## src/rtl/branch_predict_unit_pkg.sv

```systemverilog
`default_nettype none
// ============================================================================
// branch_predict_unit_pkg : shared encodings and width helpers for the BPU
// Revision: 1.0
// ============================================================================
package branch_predict_unit_pkg;

  typedef enum logic [1:0] {
    UPD_BR   = 2'b00,
    UPD_JAL  = 2'b01,
    UPD_RET  = 2'b10,
    UPD_JALR = 2'b11
  } upd_type_e;

  function automatic int idx_width(input int entries);
    return $clog2(entries);
  endfunction

  function automatic int tag_width(input int addr_w, input int entries);
    return addr_w - $clog2(entries) - 2;
  endfunction

  // Weakly taken: MSB set, rest clear. Weakly not-taken is one below it.
  function automatic logic [31:0] ctr_weak_taken(input int ctr_w);
    return 32'(1) << (ctr_w - 1);
  endfunction

  function automatic logic [31:0] ctr_weak_not_taken(input int ctr_w);
    return (32'(1) << (ctr_w - 1)) - 32'(1);
  endfunction

endpackage
`default_nettype wire

```

## src/rtl/branch_predict_unit_if.sv

```systemverilog
`default_nettype none
// ============================================================================
// branch_predict_unit_if : IF lookup / EX resolve bundle between pipeline and BPU
// Revision: 1.0
// ============================================================================
interface branch_predict_unit_if #(
  parameter int ADDR_W = 32,
  parameter int PERF_W = 32
);
  logic [ADDR_W-1:0] if_pc;
  logic              pred_taken;
  logic [ADDR_W-1:0] pred_target;
  logic              upd_valid;
  logic [ADDR_W-1:0] upd_pc;
  logic [1:0]        upd_type;
  logic              upd_is_call;
  logic              upd_taken;
  logic [ADDR_W-1:0] upd_target;
  logic              upd_pred_taken;
  logic [ADDR_W-1:0] upd_pred_target;
  logic              ex_mispredict;
  logic [ADDR_W-1:0] ex_redirect_pc;
  logic [PERF_W-1:0] perf_ctl;
  logic [PERF_W-1:0] perf_miss;

  modport master (
    output if_pc, upd_valid, upd_pc, upd_type, upd_is_call, upd_taken,
           upd_target, upd_pred_taken, upd_pred_target,
    input  pred_taken, pred_target, ex_mispredict, ex_redirect_pc,
           perf_ctl, perf_miss
  );

  modport slave (
    input  if_pc, upd_valid, upd_pc, upd_type, upd_is_call, upd_taken,
           upd_target, upd_pred_taken, upd_pred_target,
    output pred_taken, pred_target, ex_mispredict, ex_redirect_pc,
           perf_ctl, perf_miss
  );
endinterface
`default_nettype wire

```

## src/rtl/branch_predict_unit_ras.sv

```systemverilog
`default_nettype none
// ============================================================================
// bpu_ras : circular return-address stack; overflow overwrites the oldest entry
// Revision: 1.0
// ============================================================================
module bpu_ras #(
  parameter  int DEPTH  = 4,
  parameter  int ADDR_W = 32,
  localparam int PTR_W  = (DEPTH > 1) ? $clog2(DEPTH) : 1,
  localparam int CNT_W  = $clog2(DEPTH) + 1
) (
  input  logic              clk,
  input  logic              rst_n,
  input  logic              push_i,
  input  logic              pop_i,
  input  logic [ADDR_W-1:0] data_i,
  output logic [ADDR_W-1:0] top_o,
  output logic [CNT_W-1:0]  cnt_o
);

  logic [ADDR_W-1:0] mem_q [DEPTH];
  logic [PTR_W-1:0]  ptr_q;
  logic [CNT_W-1:0]  cnt_q;
  logic [PTR_W-1:0]  ptr_inc;
  logic [PTR_W-1:0]  ptr_dec;
  logic              empty;
  logic              full;
  logic              replace;

  // ptr_q names the next free slot; the top lives one below it.
  assign ptr_inc = (ptr_q == PTR_W'(DEPTH - 1)) ? '0 : ptr_q + 1'b1;
  assign ptr_dec = (ptr_q == '0) ? PTR_W'(DEPTH - 1) : ptr_q - 1'b1;
  assign empty   = (cnt_q == '0);
  assign full    = (cnt_q == CNT_W'(DEPTH));
  assign replace = push_i & pop_i & ~empty;
  assign top_o   = mem_q[ptr_dec];
  assign cnt_o   = cnt_q;

  always_ff @(posedge clk or negedge rst_n) begin
    if (!rst_n) begin
      ptr_q <= '0;
      cnt_q <= '0;
    end else if (replace) begin
      ptr_q <= ptr_q;
    end else if (push_i) begin
      ptr_q <= ptr_inc;
      if (!full) cnt_q <= cnt_q + 1'b1;
    end else if (pop_i && !empty) begin
      ptr_q <= ptr_dec;
      cnt_q <= cnt_q - 1'b1;
    end
  end

  always_ff @(posedge clk) begin
    if (push_i) mem_q[replace ? ptr_dec : ptr_q] <= data_i;
  end

endmodule
`default_nettype wire

```

## src/rtl/branch_predict_unit.sv

```systemverilog
`default_nettype none
// ============================================================================
// branch_predict_unit : direct-mapped BTB + counters, RAS, mispredict detect, perf
// Revision: 1.0
// ============================================================================
module branch_predict_unit
  import branch_predict_unit_pkg::*;
#(
  parameter int ENTRIES   = 16,
  parameter int ADDR_W    = 32,
  parameter int CTR_W     = 2,
  parameter int RAS_DEPTH = 4,
  parameter int PERF_W    = 32
) (
  input  logic                 clk,
  input  logic                 rst_n,
  branch_predict_unit_if.slave bus
);

  localparam int IDX_W = idx_width(ENTRIES);
  localparam int TAG_W = tag_width(ADDR_W, ENTRIES);
  localparam int CNT_W = $clog2(RAS_DEPTH) + 1;
  localparam logic [CTR_W-1:0] CTR_WT  = CTR_W'(ctr_weak_taken(CTR_W));
  localparam logic [CTR_W-1:0] CTR_WNT = CTR_W'(ctr_weak_not_taken(CTR_W));

  logic              valid_q [ENTRIES];
  logic [TAG_W-1:0]  tag_q   [ENTRIES];
  upd_type_e         type_q  [ENTRIES];
  logic [ADDR_W-1:0] tgt_q   [ENTRIES];
  logic [CTR_W-1:0]  ctr_q   [ENTRIES];

  logic [PERF_W-1:0] perf_ctl_q;
  logic [PERF_W-1:0] perf_miss_q;

  logic [IDX_W-1:0]  lk_idx;
  logic [TAG_W-1:0]  lk_tag;
  logic              lk_hit;
  logic              pred_taken;
  logic [ADDR_W-1:0] pred_target;

  logic [IDX_W-1:0]  up_idx;
  logic [TAG_W-1:0]  up_tag;
  logic              up_hit;
  upd_type_e         up_type;
  logic              upd_en;
  logic              act_taken;
  logic              mispredict;
  logic [ADDR_W-1:0] redirect_pc;
  logic [ADDR_W-1:0] pc_plus4;
  logic [CTR_W-1:0]  ctr_d;

  logic [ADDR_W-1:0] ras_top;
  logic [CNT_W-1:0]  ras_cnt;

  // ---------------- IF lookup ----------------
  assign lk_idx = bus.if_pc[IDX_W+1:2];
  assign lk_tag = bus.if_pc[ADDR_W-1:IDX_W+2];
  assign lk_hit = valid_q[lk_idx] && (tag_q[lk_idx] == lk_tag);

  always_comb begin
    pred_taken  = 1'b0;
    pred_target = '0;
    case (type_q[lk_idx])
      UPD_BR:  pred_taken = lk_hit & ctr_q[lk_idx][CTR_W-1];
      UPD_RET: pred_taken = lk_hit & (ras_cnt != '0);
      default: pred_taken = lk_hit;
    endcase
    if (pred_taken) begin
      pred_target = (type_q[lk_idx] == UPD_RET) ? ras_top : tgt_q[lk_idx];
    end
  end

  // ---------------- EX resolve ----------------
  // Gating with rst_n keeps the EX outputs quiet while reset is held.
  assign upd_en    = bus.upd_valid & rst_n;
  assign up_type   = upd_type_e'(bus.upd_type);
  assign up_idx    = bus.upd_pc[IDX_W+1:2];
  assign up_tag    = bus.upd_pc[ADDR_W-1:IDX_W+2];
  assign up_hit    = valid_q[up_idx] && (tag_q[up_idx] == up_tag);
  assign act_taken = (up_type == UPD_BR) ? bus.upd_taken : 1'b1;
  assign pc_plus4  = bus.upd_pc + ADDR_W'(4);

  always_comb begin
    mispredict  = 1'b0;
    redirect_pc = '0;
    if (upd_en) begin
      mispredict  = (act_taken != bus.upd_pred_taken) |
                    (act_taken & (bus.upd_target != bus.upd_pred_target));
      redirect_pc = act_taken ? bus.upd_target : pc_plus4;
    end
  end

  always_comb begin
    ctr_d = ctr_q[up_idx];
    if (bus.upd_taken) begin
      if (ctr_q[up_idx] != '1) ctr_d = ctr_q[up_idx] + 1'b1;
    end else begin
      if (ctr_q[up_idx] != '0) ctr_d = ctr_q[up_idx] - 1'b1;
    end
  end

  always_ff @(posedge clk or negedge rst_n) begin
    if (!rst_n) begin
      for (int i = 0; i < ENTRIES; i++) begin
        valid_q[i] <= 1'b0;
        ctr_q[i]   <= CTR_WNT;
      end
    end else if (upd_en) begin
      if (up_hit) begin
        if (up_type == UPD_BR) ctr_q[up_idx] <= ctr_d;
      end else if (act_taken) begin
        valid_q[up_idx] <= 1'b1;
        ctr_q[up_idx]   <= CTR_WT;
      end
    end
  end

  // Tag/type/target carry no reset; an entry is meaningless until valid.
  always_ff @(posedge clk) begin
    if (upd_en && (up_hit || act_taken)) begin
      tag_q[up_idx]  <= up_tag;
      type_q[up_idx] <= up_type;
      tgt_q[up_idx]  <= bus.upd_target;
    end
  end

  always_ff @(posedge clk or negedge rst_n) begin
    if (!rst_n) begin
      perf_ctl_q  <= '0;
      perf_miss_q <= '0;
    end else begin
      if (upd_en && (perf_ctl_q != '1))      perf_ctl_q  <= perf_ctl_q + 1'b1;
      if (mispredict && (perf_miss_q != '1)) perf_miss_q <= perf_miss_q + 1'b1;
    end
  end

  bpu_ras #(
    .DEPTH  (RAS_DEPTH),
    .ADDR_W (ADDR_W)
  ) u_ras (
    .clk    (clk),
    .rst_n  (rst_n),
    .push_i (upd_en & bus.upd_is_call),
    .pop_i  (upd_en & (up_type == UPD_RET)),
    .data_i (pc_plus4),
    .top_o  (ras_top),
    .cnt_o  (ras_cnt)
  );

  assign bus.pred_taken     = pred_taken;
  assign bus.pred_target    = pred_target;
  assign bus.ex_mispredict  = mispredict;
  assign bus.ex_redirect_pc = redirect_pc;
  assign bus.perf_ctl       = perf_ctl_q;
  assign bus.perf_miss      = perf_miss_q;

endmodule
`default_nettype wire

```

## src/flat_wrapper.sv

```systemverilog
// flat-port wrapper written by rule: the top's interface ports become plain ports
module branch_predict_unit_flat import branch_predict_unit_pkg::*;
#(
  parameter int ENTRIES   = 16,
  parameter int ADDR_W    = 32,
  parameter int CTR_W     = 2,
  parameter int RAS_DEPTH = 4,
  parameter int PERF_W    = 32
)
  (clk, rst_n, bus_if_pc, bus_upd_valid, bus_upd_pc, bus_upd_type, bus_upd_is_call, bus_upd_taken, bus_upd_target, bus_upd_pred_taken, bus_upd_pred_target, bus_pred_taken, bus_pred_target, bus_ex_mispredict, bus_ex_redirect_pc, bus_perf_ctl, bus_perf_miss);
  branch_predict_unit_if #(.ADDR_W(ADDR_W), .PERF_W(PERF_W)) bus_i ();
  input  logic clk;
  input  logic rst_n;
  input wire logic [$bits(bus_i.if_pc)-1:0] bus_if_pc;
  input wire logic [$bits(bus_i.upd_valid)-1:0] bus_upd_valid;
  input wire logic [$bits(bus_i.upd_pc)-1:0] bus_upd_pc;
  input wire logic [$bits(bus_i.upd_type)-1:0] bus_upd_type;
  input wire logic [$bits(bus_i.upd_is_call)-1:0] bus_upd_is_call;
  input wire logic [$bits(bus_i.upd_taken)-1:0] bus_upd_taken;
  input wire logic [$bits(bus_i.upd_target)-1:0] bus_upd_target;
  input wire logic [$bits(bus_i.upd_pred_taken)-1:0] bus_upd_pred_taken;
  input wire logic [$bits(bus_i.upd_pred_target)-1:0] bus_upd_pred_target;
  output wire logic [$bits(bus_i.pred_taken)-1:0] bus_pred_taken;
  output wire logic [$bits(bus_i.pred_target)-1:0] bus_pred_target;
  output wire logic [$bits(bus_i.ex_mispredict)-1:0] bus_ex_mispredict;
  output wire logic [$bits(bus_i.ex_redirect_pc)-1:0] bus_ex_redirect_pc;
  output wire logic [$bits(bus_i.perf_ctl)-1:0] bus_perf_ctl;
  output wire logic [$bits(bus_i.perf_miss)-1:0] bus_perf_miss;
  assign bus_i.if_pc = bus_if_pc;
  assign bus_i.upd_valid = bus_upd_valid;
  assign bus_i.upd_pc = bus_upd_pc;
  assign bus_i.upd_type = bus_upd_type;
  assign bus_i.upd_is_call = bus_upd_is_call;
  assign bus_i.upd_taken = bus_upd_taken;
  assign bus_i.upd_target = bus_upd_target;
  assign bus_i.upd_pred_taken = bus_upd_pred_taken;
  assign bus_i.upd_pred_target = bus_upd_pred_target;
  assign bus_pred_taken = bus_i.pred_taken;
  assign bus_pred_target = bus_i.pred_target;
  assign bus_ex_mispredict = bus_i.ex_mispredict;
  assign bus_ex_redirect_pc = bus_i.ex_redirect_pc;
  assign bus_perf_ctl = bus_i.perf_ctl;
  assign bus_perf_miss = bus_i.perf_miss;
  branch_predict_unit #(.ENTRIES(ENTRIES), .ADDR_W(ADDR_W), .CTR_W(CTR_W), .RAS_DEPTH(RAS_DEPTH), .PERF_W(PERF_W)) u_core (.clk(clk), .rst_n(rst_n), .bus(bus_i));
endmodule
```

## config.mk

```make
export PLATFORM = ihp-sg13g2
export DESIGN_NAME = branch_predict_unit_flat
export DESIGN_NICKNAME = d
export VERILOG_FILES = /design/src/rtl/branch_predict_unit_pkg.sv /design/src/rtl/branch_predict_unit_if.sv /design/src/rtl/branch_predict_unit_ras.sv /design/src/rtl/branch_predict_unit.sv /design/src/flat_wrapper.sv
export SDC_FILE = /design/constraint.sdc
export NUM_CORES = 1
export LEC_CHECK = 0
export ABC_AREA = 1
export BUFFER_PORTS_ARGS = -buffer_cell sg13g2_buf_2
export CAP_MARGIN = 10
export CELL_PAD_IN_SITES_DETAIL_PLACEMENT = 0
export CELL_PAD_IN_SITES_GLOBAL_PLACEMENT = 1
export CORE_ASPECT_RATIO = 0.8
export CORE_UTILIZATION = 35
export CTS_BUF_LIST = sg13g2_buf_4
export CTS_CLUSTER_DIAMETER = 50
export DETAILED_ROUTE_END_ITERATION = 8
export MAX_ROUTING_LAYER = Metal4
export PLACE_DENSITY = 0.7
export SLEW_MARGIN = 20
export SYNTH_ARGS = -nofsm -noshare
export SYNTH_HDL_FRONTEND = slang
export SYNTH_HIERARCHICAL = 1
export SYNTH_SLANG_ARGS = --single-unit
```

## constraint.sdc

```tcl
create_clock -name clk -period 2.8 [get_ports clk]
set_clock_uncertainty 0.2 [all_clocks]
set_input_delay 0.14 -clock clk [delete_from_list [all_inputs] [get_ports clk]]
set_output_delay 0.14 -clock clk [all_outputs]
set_load 0.03 [all_outputs]
```

After elaboration in Yosys (flattened, before gate mapping)
Memories as Yosys holds them, arrays and structs flattened.
Cells that the tools add are included.
- bits in registers: 117
- RAM bits: 1088
- bits of input ports: 136
- output and inout port bits: 130
- logic and storage cells: 146
- memories kept: 4
- memory list (name ; depth ; width ; rd ports ; clocked after Yosys merged registers in ; wr ports ; line ; RTL):
    u_core.tgt_q ; 16 ; 32 ; 1 ; 0 ; 1 ; branch_predict_unit.sv:29 ; logic [ADDR_W-1:0] tgt_q [ENTRIES];
    u_core.tag_q ; 16 ; 26 ; 2 ; 0 ; 1 ; branch_predict_unit.sv:27 ; logic [TAG_W-1:0] tag_q [ENTRIES];
    u_core.u_ras.mem_q ; 4 ; 32 ; 1 ; 0 ; 1 ; branch_predict_unit_ras.sv:21 ; logic [ADDR_W-1:0] mem_q [DEPTH];
    u_core.type_q ; 16 ; 2 ; 1 ; 0 ; 1 ; branch_predict_unit.sv:28 ; upd_type_e type_q [ENTRIES];
- $add $sub $neg: 9
- $lt $le $gt $ge: 3
- equality and inequality tests: 13
- mux-type cells: 42
- bitwise gates (word level): 18
- reductions and logical operators: 21
- operators by type and width (operator ; number):
    two-way mux 32 bit ; 7
    adder 32 x 1 -> 32 bit, second input constant ; 2
    != test 32 bit, second input constant ; 2
    == test 26 bit ; 2
    adder 32 x 3 -> 32 bit, second input constant ; 1
    bitwise mux 32 bit ; 1
    != test 32 bit ; 1
    OR 16 bit ; 2
    two-way mux 2 bit ; 13
    bitwise AND 16 bit ; 1
    binary-select mux 2 bit (select 4 bit) ; 2
    NOT 16 bit ; 1
    two-way mux 1 bit ; 11
    greater-or-equal comparator 5 bit, second input constant ; 2
    NOT 4 -> 5 bit ; 2
    two-way mux 3 bit ; 3
    AND reduction 3 bit ; 3
    bitwise AND 1 bit ; 8
    binary-select mux 1 bit (select 4 bit) ; 2
    demux 2 bit (select 4 bit) ; 1
    logical AND 1 bit ; 7
    == test 2 bit, second input constant ; 3
    zero test 2 bit ; 3
    != test 2 bit, second input constant ; 3
    17 further kinds ; 23

Depth between registers and ports, before layout
Gate-level depths: netlist of the first run.
- word-level depth: 10
- gate-level depth with buffers: 26
- depth with buffers taken out: 22

Hierarchy
The synthesis of the first run kept the hierarchy.
- modules (own cells, without submodules) (module ; instances ; cells an instance ; area an instance (um2) ; sequential area each (um2)):
    branch_predict_unit ; 1 ; 6933 ; 102852.4 ; 52516.0
    bpu_ras ; 1 ; 768 ; 12746.8 ; 6515.5

Least setup slack after synthesis of the first run
No wires, ideal clock.
- path kind: register to register
- start: reg u_core.perf_miss_q[0] (netlist: u_core/bus.perf_miss[0])
- end: reg u_core.perf_miss_q[25] (netlist: u_core/bus.perf_miss[25])
- library setup time: 128 ps
- arrival time: 2304 ps
- data required time: 2472 ps
- setup slack: 168 ps
- stages on the path, launching flop included: 22
- path buffers: 7
- clock period less this slack: 2632 ps
- cell sequence: dfrbpq_1 -> buf_4 -> nand3_1 -> buf_4 -> nor3_2 -> nand4_1 -> buf_2 -> nor3_2 -> nand4_1 -> nor3_2 -> nand4_1 -> buf_4 -> nor3_2 -> nand4_1 -> buf_2 -> nor3_2 -> nand3_1 -> nand2_2 -> buf_8 -> buf_8 -> nand2_1 -> o21ai_1
- longest elaborated chain between the ends: 2
- elaborated cells between the ends (all ways): 3
- those cells by class: 1 x add/sub; 1 x eq/ne; 1 x reduce/logical
- ends and longest elaborated chain (what ; line ; RTL):
    start, declared ; branch_predict_unit.sv:33 ; logic [PERF_W-1:0] perf_miss_q;
    start signal, assigned ; branch_predict_unit.sv:133 ; if (mispredict && (perf_miss_q != '1)) perf_miss_q <= perf_miss_q + 1'b1;
    parallel branches: the longest is 2 deep, another holds adder 32 x 1 -> 32 bit ; n/a ;
Parallel ways; which one is timed is not known.
A chain may end at the register's enable or synchronous reset.

Final worst setup path of the first run
- start: in bus_upd_pc[7]
- end: out bus_ex_redirect_pc[31]
- longest elaborated chain between the ends: 3
- ends and longest elaborated chain (what ; line ; RTL):
    start, declared ; flat_wrapper.sv:16 ; input wire logic [$bits(bus_i.upd_pc)-1:0] bus_upd_pc;
    adder 32 x 3 -> 32 bit ; branch_predict_unit.sv:81 ; assign pc_plus4 = bus.upd_pc + ADDR_W'(4);
    named net u_core.pc_plus4[31] ; branch_predict_unit.sv:49 ; logic [ADDR_W-1:0] pc_plus4;
    two-way mux 32 bit ; branch_predict_unit.sv:89 ; redirect_pc = act_taken ? bus.upd_target : pc_plus4;
    two-way mux 32 bit ; branch_predict_unit.sv:86 ; if (upd_en) begin
    end, declared ; flat_wrapper.sv:26 ; output wire logic [$bits(bus_i.ex_redirect_pc)-1:0] bus_ex_redirect_pc;
The timed path passes the listed nets, and every way through them passes these cells.

==> results of run 1 <==
worst register-to-register path, delay by kind of cell, from the launching register on:
family,cells,stage delay (ns)
buf+inv,3,0.38
compound gates,4,0.36
flops,1,0.21
xor+xnor,1,0.19
simple gates,8,1.16
path summary, 6_finish.rpt:
path / from / endpoint / slack (ns) / cells after the start
max: bus_upd_pc[7] / bus_ex_redirect_pc[31] / -0.44 / 26
min: u_core/tgt_q[11][13] / u_core/tgt_q[11][13] / 0.09 / 2
max reg2reg: u_core/tag_q[12][11] / u_core/ctr_q[5] / 0.16 / 16
min reg2reg: u_core/tgt_q[11][13] / u_core/tgt_q[11][13] / 0.09 / 2
max in group asynchronous: rst_n / u_core/valid_q[15] / 0.64 / 9
min in group asynchronous: rst_n / u_core/bus.perf_ctl[31] / 0.47 / 5
routing by layer:
metal / wire length (µm) / global-route usage, %
Metal5: 0 / -
Metal4: 15900 / 0.862
Metal3: 177000 / 21.7
Metal2: 156000 / 24.2
stage by stage:
| step | setup slack [ns] | cell area (µm²) | util [%] | power (mW) |
|---|---|---|---|---|
| 2_1_floorplan | 0.168 | 123000 | - | 34.4 |
| 3_3_place_gp | -0.515 | 137000 | 41.9 | 37.3 |
| 3_5_place_dp | -0.566 | 137000 | 41.9 | 37.5 |
| 4_1_cts | -0.469 | 147000 | 44.8 | 46.4 |
| 5_1_grt | -0.734 | 148000 | 45.1 | 48.4 |
| 6_report | -0.438 | 148000 | 45.1 | 46.7 |
synth_stat cells, types with 14 or more instances:
| master | count | area, µm² |
|---|---|---|
| buf_2 | 221 | 2000 |
| o21ai_1 | 1197 | 10900 |
| a21oi_1 | 625 | 5670 |
| a21o_1 | 66 | 838 |
| nand2_1 | 1382 | 10000 |
| xnor2_1 | 94 | 1360 |
| nor2_2 | 15 | 163 |
| nand4_1 | 34 | 370 |
| a22oi_1 | 379 | 4110 |
| nand2b_1 | 293 | 2660 |
| and2_1 | 14 | 127 |
| xor2_1 | 20 | 290 |
| nor3_1 | 55 | 499 |
| nor2b_1 | 58 | 526 |
| buf_8 | 25 | 590 |
| buf_4 | 63 | 914 |
| inv_1 | 443 | 2410 |
| nand2_2 | 115 | 1250 |
| nor2_1 | 362 | 2630 |
| nand3_1 | 537 | 4870 |
| nor4_1 | 16 | 174 |
| dfrbpq_1 | 1205 | 59000 |
| buf_1 | 413 | 3000 |
layout make-up:
type | instances | area [µm²] | area share, %
antenna | 3 | 16.3 | 0.0111
clock buffer | 273 | 3960 | 2.68
clock inverter | 149 | 1380 | 0.931
inverter | 452 | 2510 | 1.70
multi-input combinational | 5311 | 47500 | 32.1
sequential | 1205 | 59100 | 40.0
tie | 1088 | 7900 | 5.35
timing repair buffer | 2020 | 25400 | 17.2
power breakdown:
part	total [mW]	internal (mW)	switching, mW
registers	29.7	28.1	1.67
logic	7.81	3.26	4.55
clock network	9.11	4.00	5.10
total	46.7	35.3	11.3
sequential cells by signal, summed over array words and instances, names as in the netlist:
name                  cells
u_core/tgt_q            512
u_core/tag_q            416
u_core/u_ras/mem_q      128
u_core/bus.perf_ctl      32
u_core/bus.perf_miss     32
u_core/ctr_q             32
u_core/type_q            32
u_core/valid_q           16
u_core/u_ras/cnt_o        3
u_core/u_ras/ptr_q        2
repair_timing:
item | in CTS | in global routing
pin swaps | 22 | 53
gates resized for setup | 112 | 114
setup buffers | 131 | 53
endpoints found under the hold margin | 1059 | 37
hold buffers | 144 | 13
endpoints found under the setup margin | 72 | 817
cell families (layout without fill, tap and decap cells):
group | Yosys count | count (layout) | share of synthesized area [%]
simple gates | 2910 | 2910 | 20.5
compound gates | 2279 | 2279 | 18.7
flops | 1205 | 1205 | 51.1
buf+inv | 1183 | 2894 | 8.13
mux | 8 | 8 | 0.126
other cells | 2 | 1091 | 0.0126
xor+xnor | 114 | 114 | 1.43
==> metrics.yaml, run 1 <==
crit_type: "input port to output pin"
critical_path_arrival_ns: 2.90
min_path_type: "register to register"
worst_setup_path_start_kind: "input port"
dr.pass1.iters: 5
crit_path_end_kind: "output pin"
failed_checks: "fanout limit, setup timing"
setup_tns_ns: -11.80
nFillCells: 20043
path_clk_slew_ns: 0.05
grt_max_degree: 17
clock_sinks: 1205
ios: 266
grt.total_usage_pct: 16.0
viasPerCell: 5.88
drv_slew: 0
final_cell_mix: "nand2_1, o21ai_1, dfrbpq_1"
rsz0062_at_grt: "true"
yosysWarnings: 5
cts_buffers: 258
cp_max_fo: 3
die_w_um: 678
routed_wl_um: 349000
tapCellCount: 0
core_um2: 328000
dp.cells: 9780
p_leak_nw: 12000
syn_avg_cell_area_um2: 15.0
tightest_slew_ns: 0.571
die_area_um2: 372000
clk_latency_ns: 0.75
synth.distinct_cells: 36
cts.path.max_buffers: 4
num_rows: 135
setup_slack_ns: -0.438
max-cap-violations: 0
grt_pass1_wl_um: 497000
grt_pass1_vias: 62521
cpLargestDelayFamily: "simple AND/OR/NAND/NOR gates"
cp_slowest_stage_delay_ns: 0.43
period_minus_slack_ns: 3.24
setup_viol: 50
hold_viol: 0
wl_per_cell_um: 33.2
synthesis.area_um2: 116000
drcViolationCount: 0
synth_seq_cells: 1205
final_common_cell: "nand2_1"
die_h_um: 549
grt_overflow_total: 0
initialDrtViolationCount: 4149
synthFlopType: "dfrbpq_1"
fanout_violations: 1
critPathMostFrequentCell: "nand2_2"
cts_tree: "done"
slew_headroom_pct: 77.2
fin_crit_sh_pct: 116
status: "finished with violations"
vias: 61745
hold_ws_ns: 0.0896
drive_gt1_share_pct: 15.3
antenna_found_initial: 6
fin_nets: 10472
synthCells: 7701
hpwl_um: 272000
crit_required_ns: 2.46
crit_buf_inv: 7
gp_congestion: 0.648
io_buffers: 263
yosysSeqAreaShare_pct: 51.1
root_buffer: "buf_4"
area_delta_synth_final_pct: 27.7
start_util_pct: 35.3
htreeDepth: 5
peakVddDrop_v: 0.0150
power_density_nw_per_um2: 316
crit_slowest_cell: "dlygate4sd3_1"
max_freq_mhz: 309
ant_nets: 0
final_cells: 10501
Power figures use the tool's default switching activity.
==> inputs of run 2 (changes only) <==
--- a/config.mk
+++ b/config.mk
@@ -11,12 +11,12 @@
 export CELL_PAD_IN_SITES_DETAIL_PLACEMENT = 0
 export CELL_PAD_IN_SITES_GLOBAL_PLACEMENT = 1
 export CORE_ASPECT_RATIO = 0.8
-export CORE_UTILIZATION = 35
+export CORE_UTILIZATION = 47
 export CTS_BUF_LIST = sg13g2_buf_4
 export CTS_CLUSTER_DIAMETER = 50
 export DETAILED_ROUTE_END_ITERATION = 8
 export MAX_ROUTING_LAYER = Metal4
-export PLACE_DENSITY = 0.7
+export PLACE_DENSITY = 0.88
 export SLEW_MARGIN = 20
 export SYNTH_ARGS = -nofsm -noshare
 export SYNTH_HDL_FRONTEND = slang
==> run 2 against run 1 <==
  * The flow still finishes with violations (fanout limit, setup timing)
  * Total power down 2.4%
  * Count of clock-buffer cells in the layout is 32 lower
  * Worst setup slack better by 0.12 ns
  * Clock power decreased by 12%
  * Critical path type unchanged
  * Critical endpoint is now bus_pred_target[25]
  * Largest power group unchanged
  * Highest routed layer unchanged
==> metrics.yaml, run 2 (synthesis gave the netlist of run 1 again) <==
worst_setup_path_start_kind: "input port"
p_comb_share_pct: 17.1
p_sw_mw: 10.8
final_cells: 10351
cts_buffers: 234
reg_top3: "u_core/tgt_q: 512 flops, u_core/tag_q: 416 flops, u_core/u_ras/mem_q: 128 flops"
max_flop_register: "u_core/tgt_q"
root_buffer: "buf_4"
final_common_cell: "nand2_1"
htreeDepth: 5
critPathMostFrequentCell: "buf_1"
crit-reg2reg-launch: "u_core/tag_q[1][11]"
gp_congestion: 0.675
vias: 63204
clock_sinks: 1205
cts_tree: "done"
ant_nets: 0
tapCellCount: 0
max_freq_mhz: 321
regToRegSetupSlack_ns: 0.09
fanout_violations: 1
die_area_um2: 282000
status: "finished with violations"
seq_power_share_pct: 65.3
fin_nets: 10375
crit_required_ns: 2.46
grt_max_degree: 17
drv_slew: 0
crit_type: "input port to output pin"
grt.total_usage_pct: 19.7
final_area_um2: 145000
post-place-ws_ns: -0.479
routed_wl_um: 325000
io_buffers: 263
finalPower_mw: 45.5
cp_max_fo: 8
fin_crit_sh_pct: 111
p_leak_nw: 7000
start_util_pct: 47.6
antenna_found_initial: 5
tightest_slew_ns: 0.572
grt_pass1_vias: 61942
endpoint: "bus_pred_target[25]"
peakVddDrop_v: 0.0122
nFillCells: 12915
hold_ws_ns: 0.0907
period_minus_slack_ns: 3.12
ios: 266
dp.cells: 9753
cp_slowest_stage_delay_ns: 0.30
clk_latency_ns: 0.70
wl_per_cell_um: 31.4
final_cell_mix: "nand2_1, o21ai_1, dfrbpq_1"
hpwl_um: 254000
area_delta_synth_final_pct: 25.5
num_rows: 116
reg2reg_to: "u_core/tag_q[6][7]"
crit_slowest_cell: "buf_1"
critical_path_arrival_ns: 2.78
crit_path_end_kind: "output pin"
largest_reg_flops: 512
grt_pass1_wl_um: 473000
drcViolationCount: 0
setup_viol: 43
min_path_type: "register to register"
hold_viol: 0
dr.pass1.iters: 5
viasPerCell: 6.11
max-cap-violations: 0
cts.path.max_buffers: 4
startpoint: "bus_if_pc[2]"
slew_headroom_pct: 77.2
rsz0062_at_grt: "true"
power_density_nw_per_um2: 314
die_h_um: 479
initialDrtViolationCount: 4816
core_um2: 243000
clockPowerShare_pct: 17.6
cp_cell_sequence: "buf_2 > buf_1 > buf_2 > buf_8 > buf_1 > buf_1 > buf_1 > buf_1 > buf_1 > a22oi_1 > a22oi_1 > nor2_1 > a221oi_1 > buf_2 > a21oi_1 > nor2_1 > buf_2"
grt_overflow_total: 0
setup_slack_ns: -0.318
place_area_um2: 136000
reg2reg_depth: 17
die_w_um: 590
swShare_pct: 23.8
failed_checks: "fanout limit, setup timing"
p_int_mw: 34.7
path_clk_slew_ns: 0.05
drive_gt1_share_pct: 14.4
-- run 2: changes by cell type in the layout (fill, tap and decap cells not counted), moves of 12 or more --
cell     previous run  this run
nand2_2           132       145
buf_4             462       393
buf_16             64        52
buf_2             433       457
buf_8             291       265
nand2_1          1365      1352
buf_1             891       875
inv_2              46        34
inv_4              79        46
-- run 2: area by class of cell --
type                            instances  area, µm²  share of cell area (%)
Antenna cell                            4       21.8                  0.0150
Clock buffer                          241       3500                    2.41
Clock inverter                        103        882                   0.608
Inverter                              452       2490                    1.72
Multi-Input combinational cell       5311      47500                    32.7
Sequential cell                      1205      59100                    40.7
Tie cell                             1088       7900                    5.44
Timing Repair Buffer                 1947      23700                    16.3
-- run 2: metal layers --
metal | GRT usage [%] | vias to the layer above | wire [µm]
Metal1 | - | 30936 | -
Metal5 | - | - | 0
Metal2 | 31.4 | 29567 | 147000
Metal4 | 0.807 | 0 | 20900
Metal3 | 25.5 | 2701 | 157000
-- run 2: power groups by stage --
stage,registers (mW),logic (mW),clock network (mW)
finish,29.7,7.78,8.02
global placement,29.9,7.08,0
CTS,29.7,7.52,7.92
global route,30.0,8.51,8.65
floorplan,29.5,4.95,0
detailed placement,30.0,7.34,0
-- run 2: worst min path at each step --
stage                             start                        to  depth (start not counted)
finish              u_core/tgt_q[0][16]       u_core/tgt_q[0][16]                          2
global route                      rst_n   u_core/bus.perf_miss[7]                          3
CTS                       bus_upd_pc[6]  u_core/u_ras/mem_q[3][7]                          7
detailed placement   u_core/tgt_q[4][8]        u_core/tgt_q[4][8]                          2
global placement    u_core/tgt_q[0][17]       u_core/tgt_q[0][17]                          2
floorplan                         rst_n    u_core/bus.perf_ctl[0]                          0
-- run 2: worst max-delay path: cells and delay by family --
family          cells  cell delay (ns)
compound gates      4             0.47
buf+inv            11             2.02
simple gates        2             0.13
-- run 2: what timing repair did --
| item | CTS | global route |
|---|---|---|
| setup buffers | 71 | 49 |
| gates resized for setup | 64 | 131 |
| hold buffers | 141 | 6 |
| cloned | 0 | 0 |
| setup endpoints to repair | 42 | 181 |
| hold endpoints to repair | 1137 | 30 |
| pin swaps | 14 | 50 |
-- run 2: per-stage QoR --
| stage | setup TNS (ns) | util, % |
|---|---|---|
| after detailed placement | -231.55 | 56.2 |
| final | -8.93 | 59.7 |
| after CTS | -15.88 | 59.3 |
| after global placement | -296.96 | 56.2 |
| after floorplan | 0 | - |
| after global routing | -20.07 | 59.7 |
==> inputs of run 3 (changes only) <==
==> constraint.sdc (replaced) <==
create_clock -name clk -period 3.9 [get_ports clk]
set_clock_uncertainty 0.2 [all_clocks]
set_input_delay 0.195 -clock clk [delete_from_list [all_inputs] [get_ports clk]]
set_output_delay 0.195 -clock clk [all_outputs]
set_load 0.03 [all_outputs]
==> run 3 against run 2 <==
  * The run ends with fanout limit unresolved
  * Total power decreased by 29%
  * Non-clock buffer count shrank 422
  * Routed wire length shrank 4.2%
==> metrics.yaml, run 3 (synthesis gave the netlist of run 1 again) <==
start_util_pct: 47.6
failed_checks: "fanout limit"
cts.path.max_buffers: 4
slew_headroom_pct: 69.2
max_flop_register: "u_core/tgt_q"
ios: 266
cts_tree: "done"
finalPower_mw: 32.2
critPathMostFrequentCell: "nand2_2"
viasPerCell: 6.18
area_delta_synth_final_pct: 17.0
drcViolationCount: 0
core_um2: 243000
grt_pass1_wl_um: 456000
tapCellCount: 0
htreeDepth: 5
die_area_um2: 282000
nFillCells: 13599
clock_sinks: 1205
crit_slowest_cell: "dlygate4sd3_1"
dr.pass1.iters: 5
gp_congestion: 0.670
grt_max_degree: 17
tightest_slew_ns: 0.771
peakVddDrop_v: 0.0164
min_path_type: "register to register"
root_buffer: "buf_4"
path_clk_slew_ns: 0.05
max_freq_mhz: 269
crit_type: "input port to output pin"
cpLargestDelayFamily: "simple AND/OR/NAND/NOR gates"
hold_viol: 0
initialDrtViolationCount: 4451
cp_max_fo: 5
period_minus_slack_ns: 3.71
vias: 61252
drv_slew: 0
worst_setup_path_start_kind: "input port"
critical_path_arrival_ns: 3.32
rsz0062_at_grt: "false"
io_buffers: 263
setup_viol: 0
fin_util_pct: 55.7
cts_buffers: 227
clk_latency_ns: 0.72
power_density_nw_per_um2: 238
final_cell_mix: "nand2_1, dfrbpq_1, o21ai_1"
grt_overflow_total: 0
fin_crit_sh_pct: 95.2
hold_ws_ns: 0.0921
status: "finished with violations"
largest_reg_flops: 512
final_common_cell: "nand2_1"
reg_top3: "u_core/tgt_q: 512 flops, u_core/tag_q: 416 flops, u_core/u_ras/mem_q: 128 flops"
max-cap-violations: 0
hpwl_um: 243000
crit_required_ns: 3.50
num_rows: 116
drive_gt1_share_pct: 9.69
die_w_um: 590
antenna_found_initial: 4
crit_buf_inv: 5
routed_wl_um: 311000
ant_nets: 0
wl_per_cell_um: 31.4
fanout_violations: 1
die_h_um: 479
ff_latch_area_um2: 59000
grt.total_usage_pct: 18.9
multi_input_area_um2: 47200
grt_pass1_vias: 60022
cp_slowest_stage_delay_ns: 0.35
fin_nets: 9946
crit_path_end_kind: "output pin"
p_leak_nw: 7350
-- run 3: cell count changes in the layout (fill, tap and decap cells not counted), moves of 15 or more --
cell      delta
buf_16      -51
buf_2       -60
buf_4       -84
buf_8      -217
dfrbpq_1    +25
dfrbpq_2    -25
inv_4       -15
nand2_1     +30
nand2_2     -30
nor2_1      +26
nor2_2      -26
-- run 3: layout make-up --
type,count,share of cell area [%]
clock inverter,95,0.588
multi-input combinational,5311,34.9
antenna,2,0.00805
clock buffer,241,2.59
timing repair buffer,1525,10.6
sequential,1205,43.6
tie,1088,5.84
inverter,452,1.83
-- run 3: worst paths after layout --
| check | cells past startpoint | slack, ns | startpoint | end |
|---|---|---|---|---|
| worst max-delay path | 26 | 0.19 | bus_upd_pc[3] | bus_ex_redirect_pc[29] |
| worst min-delay path | 2 | 0.09 | u_core/tgt_q[8][27] | u_core/tgt_q[8][27] |
| worst max register to register | 16 | 0.31 | u_core/bus.perf_miss[0] | u_core/bus.perf_miss[3] |
| worst min register to register | 2 | 0.09 | u_core/tgt_q[8][27] | u_core/tgt_q[8][27] |
| max in group asynchronous | 8 | 1.97 | rst_n | u_core/valid_q[0] |
| min in group asynchronous | 4 | 0.44 | rst_n | u_core/bus.perf_ctl[23] |
-- run 3: worst reg2reg max path, stage by stage, from the launching register on --
cell	delay, ns
dfrbpq_1	0.25
nand3_1	0.21
nor3_2	0.17
nand4_1	0.28
nor3_2	0.20
nand4_1	0.15
nor3_2	0.16
nand4_1	0.33
nor3_2	0.22
nand4_1	0.30
nor3_2	0.25
nand3_1	0.13
nand2_2	0.10
buf_1	0.17
buf_1	0.21
nand2_1	0.08
o21ai_1	0.05
-- run 3: layer usage --
layer | GRT usage, % | up-vias | wire (µm) | share of wire, %
Metal1 | - | 30047 | - | -
Metal2 | 30.3 | 28784 | 142000 | 46
Metal3 | 24.7 | 2421 | 152000 | 49
Metal4 | 0.468 | 0 | 17500 | 5.6
Metal5 | - | - | 0 | 0
-- run 3: timing repair --
action,4_1_cts,5_1_grt
hold buffers,135,5
setup endpoints to repair,0,35
setup buffers,0,6
endpoints found under the hold margin,964,15
gates resized for setup,0,4
-- run 3: power breakdown --
group	internal (mW)	switching, mW	total, mW
Combinational	2.04	3.13	5.17
Sequential	20.1	1.16	21.3
Clock	2.44	3.29	5.74
-- run 3: through the flow --
step                      setup slack (ns)  area, µm²  TNS, ns  std cells
after detailed placement           -0.0406     129000   -0.322       9435
final                                0.187     135000        0       9919
after global placement              0.0736     129000        0       9435
after global routing                0.0147     135000        0       9919
after CTS                           0.0747     135000        0       9906
after floorplan                       1.24     123000        0       8787
